### config.mk
export PLATFORM = asap7
export DESIGN_NAME = neuron_sequencer
export DESIGN_NICKNAME = d
export VERILOG_FILES = /design/src/rtl/neuron_pkg.sv /design/src/rtl/ctrl_delay_line.sv /design/src/rtl/neuron_sequencer.sv
export SDC_FILE = /design/constraint.sdc
export NUM_CORES = 1
export LEC_CHECK = 0
export BUFFER_PORTS_ARGS = -buffer_cell BUFx2_ASAP7_75t_R
export CAP_MARGIN = 0
export CORE_MARGIN = 1
export CORE_UTILIZATION = 30
export CORNER = WC
export DETAILED_ROUTE_END_ITERATION = 7
export GPL_TIMING_DRIVEN = 1
export PLACE_DENSITY = 0.5
export SYNTH_ARGS = -nofsm -noshare
export SYNTH_HDL_FRONTEND = slang
export SYNTH_HIERARCHICAL = 1
export SYNTH_MINIMUM_KEEP_SIZE = 0
export SYNTH_SLANG_ARGS = --single-unit
### constraint.sdc
# times in ps, capacitances in fF
create_clock -name clk -period 260 [get_ports clk]
set_input_delay 26 -clock clk [delete_from_list [all_inputs] [get_ports clk]]
set_output_delay 26 -clock clk [all_outputs]
set_load 0.5 [all_outputs]
### src/rtl/neuron_pkg.sv
// Shared definitions for the neuron MAC sequencer: state encoding, defaults
// and a constant-evaluable ceil(log2) helper.
package neuron_pkg;

   localparam int DEF_N            = 1;
   localparam int DEF_MULT_LATENCY = 1;

   typedef enum logic [1:0] {
      IDLE   = 2'd0,
      FETCH  = 2'd1,
      DRAIN  = 2'd2,
      RESULT = 2'd3
   } state_t;

   function automatic int clog2(input int value);
      int result;
      result = 0;
      for (int i = 0; i < 31; i++) begin
         if ((32'sd1 <<< i) < value) begin
            result = i + 1;
         end
      end
      return result;
   endfunction

endpackage

### src/rtl/ctrl_delay_line.sv
// 1-bit strobe delay line with asynchronous clear; depth 0 is a plain wire.
module ctrl_delay_line #(
   parameter int DEPTH = 1
) (
   input  logic clk,
   input  logic rst,
   input  logic din,
   output logic dout
);

   if (DEPTH == 0) begin : g_wire
      assign dout = din;
   end else begin : g_shift
      logic [DEPTH-1:0] sr;

      // shift towards the MSB; the MSB is the oldest sample
      always_ff @(posedge clk or posedge rst) begin
         if (rst) begin
            sr <= '0;
         end else begin
            sr <= (sr << 1) | DEPTH'(din);
         end
      end

      assign dout = sr[DEPTH-1];
   end

endmodule

### src/rtl/neuron_sequencer.sv
// Fetch/strobe sequencer in front of the neuron MAC datapath: reads N operand
// pairs, times the datapath load strobes and holds the result until acked.
module neuron_sequencer
   import neuron_pkg::*;
#(
   parameter int N            = DEF_N,
   parameter int MULT_LATENCY = DEF_MULT_LATENCY,
   parameter int ADDR_W       = (clog2(N) > 1) ? clog2(N) : 1
) (
   input  logic              clk,
   input  logic              rst,
   input  logic              start,
   output logic              busy,
   output logic              rd_en,
   output logic [ADDR_W-1:0] rd_addr,
   output logic              clr_acc,
   output logic              ldIn,
   output logic              ldWeight,
   output logic              ldNReg,
   output logic              count_up,
   input  logic              count_cout,
   output logic              ready,
   output logic              out_valid,
   input  logic              out_ack,
   output logic              cnt_err
);

   // D covers the operand register stage, the multiplier and the accumulator load
   localparam int D  = 2 + MULT_LATENCY;
   localparam int DW = clog2(D + 1);
   localparam logic [ADDR_W-1:0] LAST_IDX   = ADDR_W'(N - 1);
   localparam logic [DW-1:0]     LAST_DRAIN = DW'(D - 1);

   state_t            state;
   state_t            state_next;
   logic [ADDR_W-1:0] idx;
   logic [DW-1:0]     drain_cnt;
   logic              err_reg;
   logic              first_result;
   logic              ld_operands;
   logic              ld_accum;

   always_comb begin
      state_next = state;
      busy       = 1'b0;
      rd_en      = 1'b0;
      clr_acc    = 1'b0;
      ready      = 1'b0;
      out_valid  = 1'b0;
      case (state)
         IDLE: begin
            if (start && !rst) begin
               clr_acc    = 1'b1;
               state_next = FETCH;
            end else begin
               state_next = IDLE;
            end
         end
         FETCH: begin
            busy  = 1'b1;
            rd_en = 1'b1;
            if (idx == LAST_IDX) begin
               state_next = DRAIN;
            end else begin
               state_next = FETCH;
            end
         end
         DRAIN: begin
            busy = 1'b1;
            if (drain_cnt == LAST_DRAIN) begin
               state_next = RESULT;
            end else begin
               state_next = DRAIN;
            end
         end
         RESULT: begin
            ready     = 1'b1;
            out_valid = 1'b1;
            if (out_ack) begin
               state_next = IDLE;
            end else begin
               state_next = RESULT;
            end
         end
         default: state_next = IDLE;
      endcase
   end

   assign rd_addr = rd_en ? idx : '0;
   // the first RESULT cycle reports a short count immediately, then the flag holds it
   assign cnt_err = err_reg | (first_result & ~count_cout);

   always_ff @(posedge clk or posedge rst) begin
      if (rst) begin
         state        <= IDLE;
         idx          <= '0;
         drain_cnt    <= '0;
         first_result <= 1'b0;
         err_reg      <= 1'b0;
      end else begin
         state        <= state_next;
         idx          <= (state == FETCH && idx != LAST_IDX) ? idx + 1'b1 : '0;
         drain_cnt    <= (state == DRAIN) ? drain_cnt + 1'b1 : '0;
         first_result <= (state_next == RESULT) && (state != RESULT);
         if (clr_acc) begin
            err_reg <= 1'b0;
         end else if (first_result && !count_cout) begin
            err_reg <= 1'b1;
         end
      end
   end

   ctrl_delay_line #(.DEPTH(1)) u_dl_operands (
      .clk  (clk),
      .rst  (rst),
      .din  (rd_en),
      .dout (ld_operands)
   );

   ctrl_delay_line #(.DEPTH(D)) u_dl_accum (
      .clk  (clk),
      .rst  (rst),
      .din  (rd_en),
      .dout (ld_accum)
   );

   assign ldIn     = ld_operands;
   assign ldWeight = ld_operands;
   assign ldNReg   = ld_accum;
   assign count_up = ld_accum;

endmodule

== Word-level counts from Yosys, hierarchy flattened ==
Cells that the tools add are included.
Widths: inputs -> output; s select.
Storage, ports and cells
  register bits after elaboration: 11
  input port bits: 5
  output and inout bits: 11
  logic and storage cells: 43
Cells by class
  $add $sub $neg: 2
  equal/unequal tests: 6
  muxes and demuxes: 15
  bitwise gates (word level): 4
  reductions and logical operators: 9
Operators with widths (number)
  $mux 1: 11
  $eq 2x2->1 const B: 4
  $pmux 2 s4: 1
  $mux 2: 3
  $logic_and 1x1->1: 4
  $or 3x1->3: 1
  $add 2x1->2 const B: 1
  $eq 2x1->1 const B: 1
  $logic_not 1->1: 2
  $logic_not 2->1: 1
  $ne 2x2->1 const B: 1
  $reduce_bool 2->1: 1
  $reduce_or 2->1: 1
  $add 1x1->1 const B: 1
  $and 1x1->1: 1
  $not 1->1: 1
  $or 1x1->1: 1

== Depth between registers and ports, before layout ==
Gate-level depths: netlist of run 1.
  word-level depth: 6
  depth in mapped cells: 4
  depth with buffers taken out: 3

== Modules after synthesis ==
Netlist of run 1, hierarchy kept.
Modules (own cells, without submodules)
  neuron_sequencer: times used 1, cells each 33, area an instance 4.651 um^2, sequential area each 2.274 um^2
  ctrl_delay_line (u_dl_accum): times used 1, cells each 8, area an instance 1.473 um^2, sequential area each 1.137 um^2
  ctrl_delay_line (u_dl_operands): times used 1, cells each 4, area an instance 0.569 um^2, sequential area each 0.379 um^2

== Least setup slack after synthesis of run 1 ==
Ideal clock, no wire load.
  kind: register to register
  start point: register state[1]
  end point: register state[0]
  library setup time: 35.5 ps
  data arrival time: 241.4 ps
  path slack: -16.9 ps
  cell stages (with the launch flop): 5
  cells stage by stage: DFFASRHQNx1 > INVx2 > AND3x1 > BUFx6f > AO221x2
Between the ends
  longest elaborated chain between the ends: 2
  elaborated cells between the ends (all ways): 5
Ends and longest elaborated chain
  from (decl): line neuron_sequencer.sv:34  | state_t state;
  from (signal assigned): line neuron_sequencer.sv:101  | state <= state_next;
  $eq 2x2->1, or another cell as far along: line neuron_sequencer.sv:50  | case (state)
  $pmux 2 s4 *: line neuron_sequencer.sv:50
  via state_next[0]: line neuron_sequencer.sv:35  | state_t state_next;
The timed path passes the listed nets; every way through them passes the cells marked *.
A chain may end at the register's enable or synchronous reset.

== Worst setup path after layout of run 1 ==
  start point: register state[1]
  end point: output port busy
Between the ends
  longest elaborated chain between the ends: 3
  elaborated cells between the ends (all ways): 4
Ends and longest elaborated chain
  $eq 2x1->1 or $eq 2x2->1 (tied branches): line neuron_sequencer.sv:50
  $reduce_or 2->1 (no source line) *
  $mux 1 *: line neuron_sequencer.sv:50
  to (decl): line neuron_sequencer.sv:13  | output logic busy,
Mark *: on every way between the ends. The rest lies on a longest branch, timed or not.

==> flow_summary.toml, run 1 <==
[run_status]
status = "complete, but fails checks"
failed_checks = "negative setup slack"

[hold_path]
hp-start = "out_ack"
holdPathStages = 3
hold_end = "state[1]$_DFF_PP0_"
hold_class = "in -> reg"

[sta]
tightest_slew_ps = 78.0
worst_slack_ps = -34.8
fin_setup_tns_ps = -265
fin_crit_sh_pct = 113
fin_skew_ps = 4.17
finalSetupViolCount = 10
hold_viol = 0
drv_slew = 0
clock.fmax_mhz = 3390
rsz0062_at_grt = "yes"
maxSlewHeadroom_pct = 75.6
fin_crit_ps = 295

[cts]
ctsHtreeMaxLevel = 1
clk_pin_slew_worst_paths_ps = 26
cts_buffers = 3
root_buffer = "BUFx2"
cts.sinks = 10
clk_latency_ps = 57
clk_path_buf_depth = 2
cts_tree = "done"

[setup_path]
worstPathCellList = "BUFx3 -> XOR2x2 -> BUFx3"
slowest_stage = "DFFASRHQNx1"
r2r_start = "state[0]$_DFF_PP0_"
critPathMaxFanout = 3
rr_worst_depth = 4
max_stage_delay_ps = 101
path_class = "reg -> out"
critPathBufInv = 2
cp.required_ps = 234
cp-end-kind = "primary output"
rr_endpoint = "state[0]$_DFF_PP0_"
crit_path_frequent_cell = "BUFx3"
r2r_slack_ps = -32
critPathLaunchType = "flop"
critPathTopFamily = "flip-flops"
cp.arrival_ps = 269

[yosys]
synth.distinct_cells = 16
postSynthAreaPerCell_um2 = 0.149
synth-seq-area-share_pct = 56.6
synth_seq_cells = 10
synthCells = 45
ys_warn_count = 34
synth_area_um2 = 6.69

[floorplan]
ios = 16
start_util_pct = 31.4
core-area_um2 = 21.3
fp.dieW_um = 6.72
std_cell_rows = 17
die_height_um = 6.72
dieArea_um2 = 45.2

[finish]
fin_nets = 84
largest_register_ffs = 3
stdcell_count = 111
top_register = "u_dl_accum/g_shift.sr"
drive_gt1_share_pct = 61.0
reg_top3 = "u_dl_accum/g_shift.sr: 3 flops, drain_cnt: 2 flops, state: 2 flops"
syn_to_final_growth_pct = 46.6
antennaDiodeCount = 0
final_core_util_pct = 46.0
final_area_um2 = 9.81

[detailed_routing]
finalWirelength_um = 99
drtIter0Drc = 3
drc = 0
dr_total_vias = 424
vias_per_cell = 3.82
drt_pre_antenna_iters = 2
wire_per_inst_um = 0.892
route.antenna.remaining_nets = 0

[power_and_ir_drop]
power.density_nw_per_um2 = 15000
p_leak_uw = 0.104
peakVddDrop_mv = 4.45
totalPowerFinal_uw = 147

[global_route]
grt_usage_pct = 3.12
grt_pass1_wl_um = 169
grt_pass1_vias = 447
grt_max_degree = 7
overflow = 0

[placed_design]
finalWeightedCongestion = 0.466
port_buffers = 14
dp.cells = 97
dpl.hpwl_um = 79.8
placed_area_um2 = 8.65

[run]
max-cap-violations = 0
## synthesized netlist by cell type
cell type / instances / area share, %
INVx1: 4 / 2.6
NOR2x1: 2 / 2.6
TIEHIx1: 3 / 2.0
TIELOx1: 1 / 0.65
AO221x2: 1 / 2.4
INVx3: 7 / 7.6
BUFx2: 4 / 4.4
AND3x1: 2 / 2.6
AND4x1: 1 / 1.5
XOR2x2: 2 / 4.8
OA21x2: 2 / 3.1
BUFx6f: 2 / 4.4
INVx2: 1 / 0.87
NAND2x1: 1 / 1.3
DFFASRHQNx1: 10 / 57
AND2x2: 2 / 2.6
## worst max path at each step
| stage | slack [ps] | from | to | depth (start not counted) |
|---|---|---|---|---|
| 3_3_place_gp | -2 | state[0]$_DFF_PP0_ | state[0]$_DFF_PP0_ | 2 |
| 2_1_floorplan | -16 | state[1]$_DFF_PP0_ | state[0]$_DFF_PP0_ | 4 |
| 3_5_place_dp | 2 | state[0]$_DFF_PP0_ | state[0]$_DFF_PP0_ | 2 |
| 5_1_grt | -46 | state[1]$_DFF_PP0_ | out_valid | 3 |
| 6_report | -35 | state[1]$_DFF_PP0_ | busy | 3 |
| 4_1_cts | -36 | state[1]$_DFF_PP0_ | busy | 3 |
## repair_timing
item / in CTS / in global routing
hold buffers: 1 / 0
resized for setup: 5 / 5
setup endpoints to repair: 5 / 8
setup buffers: 7 / 4
pin swaps: 2 / 2
hold endpoints to repair: 4 / 0
## cell usage in the layout (no fill, tap or decap)
cell	count
TIEHIx1	10
NOR2x1	2
INVx1	4
XOR2x2	2
AND2x2	2
INVx2	1
BUFx2	22
TIELOx1	1
DFFASRHQNx1	10
BUFx3	9
AND4x1	1
NAND2x1	1
OA21x2	2
AND3x1	1
AND3x2	1
INVx3	7
AO221x2	1
## worst reg2reg max path, stage by stage, from the launching register on
cell	delay, ps
DFFASRHQNx1	113
BUFx2	44
BUFx3	24
AND3x2	44
AO221x2	42
## stage by stage
step	setup WS [ps]	hold WS (ps)
floorplan	-16.4	1.56
global placement	-1.97	41.4
detailed placement	2.29	41.7
CTS	-35.9	1.55
global route	-46.1	0.255
finish	-34.8	3.18
## cell families after synthesis
logic type,count (synthesis),share of synthesized area (%)
other,4,2.61
buffers and inverters,18,19.8
AOI/OAI and AO/OA,3,5.45
DFF,10,56.6
xor gates and xnor gates,2,4.79
and+or+nand+nor,8,10.7
## power breakdown
part	total [uW]	switching (uW)	internal (uW)	leakage, uW
logic	72.1	24.9	47.2	0.0800
clock network	20.2	11.0	9.22	0.00283
registers	54.9	7.87	47.0	0.0210
total	147	43.7	103	0.104
## per-layer routing
layer | vias up | wire [um] | track usage, %
M7 | - | 0 | 0
M2 | 219 | 38 | 6.21
M3 | 21 | 39 | 4.91
M4 | 9 | 13 | 2.14
M6 | 0 | 0 | 0
M1 | 175 | - | -
M5 | 0 | 8 | 2.49
## cell type report
| cell class | instances | area [um2] |
|---|---|---|
| sequential | 10 | 3.79 |
| inverter | 12 | 0.744 |
| fill | 118 | 11.5 |
| tap | 34 | 0.991 |
| tie | 11 | 0.481 |
| timing repair buffer | 28 | 2.17 |
| clock buffer | 3 | 0.219 |
| multi-input combinational | 13 | 1.41 |
Note: power is estimated with default switching activity, not from simulation.
==> run 2: changes to the inputs <==
REMOVE_ABC_BUFFERS = 1   (was unset)
==> flow_summary.toml, run 2 (same netlist as run 1, synthesis figures left out) <==
[floorplan]
die_height_um = 6.72
std_cell_rows = 17
core-area_um2 = 21.3
start_util_pct = 31.4
fp.dieW_um = 6.72
dieArea_um2 = 45.2
ios = 16

[cts]
ctsHtreeMaxLevel = 1
clk_path_buf_depth = 2
cts_buffers = 3
clk_latency_ps = 57
clk_pin_slew_worst_paths_ps = 28
cts.sinks = 10
cts_tree = "done"
root_buffer = "BUFx2"

[hold_path]
hold_class = "in -> async"

[power_and_ir_drop]
switching_power_uw = 46.6
p_leak_uw = 0.117
totalPowerFinal_uw = 155
power.density_nw_per_um2 = 15100
p_sw_share_pct = 30.2
combPwrFrac_pct = 52.1
clkPwrFrac_pct = 13.1
intPower_uw = 108
power_frac_seq_pct = 34.8
peakVddDrop_mv = 4.71

[sta]
rsz0062_at_grt = "yes"
clock.fmax_mhz = 3360
worst_slack_ps = -37.8
fin_crit_ps = 298
tightest_slew_ps = 51.8
maxSlewHeadroom_pct = 83.8
fin_setup_tns_ps = -140
fin_crit_sh_pct = 115
finalSetupViolCount = 8
hold_viol = 0
drv_slew = 0
holdWs_ps = 3.31
fin_skew_ps = 4.24

[finish]
final_area_um2 = 10.2
fill_cells = 126
top_register = "u_dl_accum/g_shift.sr"
antennaDiodeCount = 0
area.sequential_um2 = 3.79
syn_to_final_growth_pct = 52.7
largest_register_ffs = 3
layout_common_cells = "20 x BUFx2, 11 x BUFx3, 10 x DFFASRHQNx1, 10 x TIEHIx1, 8 x INVx3"
final_common_cell = "BUFx2"
fin_nets = 86
reg_top3 = "u_dl_accum/g_shift.sr: 3 flops, drain_cnt: 2 flops, state: 2 flops"
drive_gt1_share_pct = 64.6
multiInputGateArea_um2 = 1.46

[detailed_routing]
drt_pre_antenna_iters = 2
drtIter0Drc = 4
route.antenna.remaining_nets = 0
dr_total_vias = 442
wire_per_inst_um = 0.929
finalWirelength_um = 105
wl_m2_um = 36
drc = 0
m4_wirelength_um = 13
vias_per_cell = 3.91
wl_m3_um = 47

[global_route]
overflow = 0
grt_pass1_vias = 447
grt_max_degree = 7
grt_usage_pct = 3.35
grt_pass1_wl_um = 184

[placed_design]
finalWeightedCongestion = 0.465
port_buffers = 14
dpl.hpwl_um = 81.5
preCtsSetupSlack_ps = 0.391
placed_area_um2 = 8.72

[setup_path]
crit_path_frequent_cell = "BUFx3"
cp.required_ps = 234
cp-end-kind = "primary output"
slowest_stage = "DFFASRHQNx1"
path_class = "reg -> out"
critPathMaxFanout = 3
critPathLaunchType = "flop"
max_stage_delay_ps = 104
cp.arrival_ps = 272
worstPathCellList = "BUFx3 -> XOR2x2 -> BUFx3"

[run_status]
failed_checks = "negative setup slack"
status = "complete, but fails checks"

[run]
max-cap-violations = 0
[run 2: cell count changes in the layout (fill, tap and decap cells not counted), sizes merged]
cell | previous run | this run
BUF | 31 | 33
[run 2: power by group through the flow]
stage          Clock, uW  Combinational (uW)  Sequential (uW)
3_3_place_gp           0                53.7             57.2
6_report            20.2                80.6             53.8
4_1_cts             20.7                74.9             53.9
3_5_place_dp           0                53.7             57.2
2_1_floorplan          0                33.2             56.7
5_1_grt             22.0                84.9             54.5
[run 2: final timing paths]
kind	end	cells after the start	slack (ps)	startpoint
hold / removal	u_dl_operands/dout$_DFF_PP0_	3	3	rst
min in group clk	state[1]$_DFF_PP0_	4	24	out_ack
hold reg to reg	u_dl_accum/g_shift.sr[1]$_DFF_PP0_	1	75	u_dl_accum/g_shift.sr[0]$_DFF_PP0_
setup / recovery	busy	3	-38	state[1]$_DFF_PP0_
max in group asynchronous	drain_cnt[1]$_DFF_PP0_	4	196	rst
setup reg to reg	state[0]$_DFF_PP0_	4	-13	state[1]$_DFF_PP0_
[run 2: cell type report]
cell class / instances / share of cell area (%)
Clock buffer: 3 / 2.14
Inverter: 12 / 7.70
Multi-Input combinational cell: 13 / 14.3
Sequential cell: 10 / 37.1
Tap cell: 34 / 9.70
Tie cell: 11 / 4.71
Timing Repair Buffer: 30 / 24.4
[run 2: through the flow]
step / std cells / util, %
2_1_floorplan: 46 / -
3_3_place_gp: 98 / 40.9
3_5_place_dp: 98 / 40.9
4_1_cts: 111 / 46.6
5_1_grt: 113 / 47.9
6_report: 113 / 47.9
[run 2: timing repair]
item,in CTS,in global routing
setup buffers,9,2
endpoints found under the setup margin,5,11
endpoints found under the hold margin,4,1
hold buffers,1,1
gates resized for setup,11,6
pin swaps,7,4
[run 2: routing by layer]
metal  vias to the layer above  GRT usage [%]  part of all wire (%)
M7                           -              0                     0
M6                           0              0                     0
M5                           0           1.99                   6.7
M4                          10           2.33                    12
M3                          25           5.93                    45
M2                         228           6.46                    34
M1                         179              -                     -
[run 2: worst max-delay path, delay by kind of cell (launching register included)]
kind / cells / cell delay (ps)
DFF: 1 / 104
buffers and inverters: 2 / 63
xor gates and xnor gates: 1 / 47
==> run 3: changes to the inputs <==
ABC_CLOCK_PERIOD_IN_PS = 260   (was unset)
BUFFER_PORTS_ARGS = -buffer_cell BUFx4_ASAP7_75t_R   (was -buffer_cell BUFx2_ASAP7_75t_R)
==> flow_summary.toml, run 3 (same netlist as run 1, synthesis figures left out) <==
[setup_path]
critPathMaxFanout = 5
critPathTopFamily = "flip-flops"
r2r_slack_ps = -19
path_class = "reg -> out"
rr_worst_depth = 4
rr_endpoint = "state[1]$_DFF_PP0_"
critPathBufInv = 1
cp.required_ps = 234
critPathLaunchType = "flop"
worstPathCellList = "AND4x1 -> BUFx4f"
cp-end-kind = "primary output"
r2r_start = "state[1]$_DFF_PP0_"
slowest_stage = "DFFASRHQNx1"
max_stage_delay_ps = 115
cp.arrival_ps = 270

[run_status]
failed_checks = "negative setup slack"
status = "complete, but fails checks"

[finish]
top_register = "u_dl_accum/g_shift.sr"
antennaDiodeCount = 0
final_area_um2 = 10.0
area.sequential_um2 = 3.79
layout_common_cells = "11 x BUFx2, 10 x DFFASRHQNx1, 10 x TIEHIx1"
drive_gt1_share_pct = 58.1
fill_cells = 133
reg_top3 = "u_dl_accum/g_shift.sr: 3 flops, drain_cnt: 2 flops, state: 2 flops"
final_common_cell = "BUFx2"
largest_register_ffs = 3
syn_to_final_growth_pct = 50.1
fin_nets = 81
multiInputGateArea_um2 = 1.40

[placed_design]
port_buffers = 14
finalWeightedCongestion = 0.468
dpl.hpwl_um = 79
placed_area_um2 = 9.13
preCtsSetupSlack_ps = -2.68

[sta]
tightest_slew_ps = 82.3
rsz0062_at_grt = "yes"
fin_crit_sh_pct = 114
clock.fmax_mhz = 3380
finalSetupViolCount = 9
drv_slew = 0
hold_viol = 0
fin_skew_ps = 3.50
worst_slack_ps = -35.9
fin_crit_ps = 296
maxSlewHeadroom_pct = 74.3

[detailed_routing]
drt_pre_antenna_iters = 2
route.antenna.remaining_nets = 0
dr_total_vias = 420
wl_m2_um = 36
finalWirelength_um = 98
drtIter0Drc = 9
m4_wirelength_um = 12
vias_per_cell = 3.89
drc = 0
wl_m3_um = 41
wire_per_inst_um = 0.907

[global_route]
grt_usage_pct = 3.17
grt_pass1_wl_um = 168
grt_max_degree = 7
overflow = 0
grt_pass1_vias = 407

[cts]
root_buffer = "BUFx2"
cts_tree = "done"
clk_pin_slew_worst_paths_ps = 27
ctsHtreeMaxLevel = 1
clk_path_buf_depth = 2
clk_latency_ps = 56
cts.sinks = 10
cts_buffers = 3

[power_and_ir_drop]
power.density_nw_per_um2 = 15000
peakVddDrop_mv = 5.11
p_leak_uw = 0.119

[run]
max-cap-violations = 0

[floorplan]
fp.dieW_um = 6.72
start_util_pct = 31.4
die_height_um = 6.72
ios = 16
dieArea_um2 = 45.2
std_cell_rows = 17
core-area_um2 = 21.3

[hold_path]
holdPathStages = 3
hold_end = "state[1]$_DFF_PP0_"
hp-start = "out_ack"
hold_class = "in -> reg"
## run 3: cell types whose count changed in the layout (fill, tap and decap cells not counted)
cell	change
INVx1	+2
BUFx4f	+4
BUFx2	-9
BUFx3	-8
INVx2	-1
NOR2x1	+1
BUFx4	+8
INVx3	-1
NOR2x2	-1
## run 3: how the worst max path moves through the flow
stage                  startpoint            endpoint  slack (ps)  cells past startpoint
6_report       state[1]$_DFF_PP0_             clr_acc         -36                      2
5_1_grt        state[0]$_DFF_PP0_               rd_en         -47                      3
4_1_cts        state[0]$_DFF_PP0_               rd_en         -37                      3
3_5_place_dp   state[1]$_DFF_PP0_  state[0]$_DFF_PP0_          -3                      3
3_3_place_gp   state[1]$_DFF_PP0_  state[0]$_DFF_PP0_        0.05                      3
2_1_floorplan  state[1]$_DFF_PP0_  state[0]$_DFF_PP0_        -0.6                      3
## run 3: per-stage QoR
step / instances / total power (uW) / TNS, ps / utilization (%) / hold WS [ps]
6_report: 108 / 150 / -192 / 47.1 / 9.50
5_1_grt: 108 / 156 / -292 / 47.1 / 6.61
4_1_cts: 108 / 150 / -220 / 46.9 / 8.12
3_5_place_dp: 98 / 119 / -2.68 / 42.8 / 47.9
3_3_place_gp: 98 / 120 / 0 / 42.8 / 47.6
2_1_floorplan: 46 / 89.9 / -0.607 / - / 1.56
## run 3: what timing repair did
item,CTS,global route
pin swaps,4,3
setup buffers,6,0
gates resized for setup,8,3
gates cloned,0,0
setup endpoints to repair,7,11
endpoints found under the hold margin,4,0
hold buffers,1,0
## run 3: cell type report
cell class	instances	share of cell area (%)
repair buffers	25	24.1
multi-input cells	13	13.9
inverters	12	7.40
clock buffers	3	2.18
flip-flops and latches	10	37.7
well taps	34	9.87
tie cells	11	4.79
## run 3: per-layer routing
metal | global-route usage [%] | share of wire (%)
M2 | 6.03 | 37
M6 | 0 | 0
M7 | 0 | 0
M5 | 2.19 | 8.2
M4 | 2.53 | 12
M3 | 5.20 | 42
## run 3: where the power goes
part | leakage (uW) | internal (uW) | switching (uW)
clock network | 0.00283 | 9.21 | 10.5
logic | 0.0947 | 50.1 | 23.6
registers | 0.0210 | 47.0 | 9.63
## run 3: tightest hold or removal path, stage by stage
cell and delay, ps:
BUFx4 28, NAND2x1 12, OA21x2 23
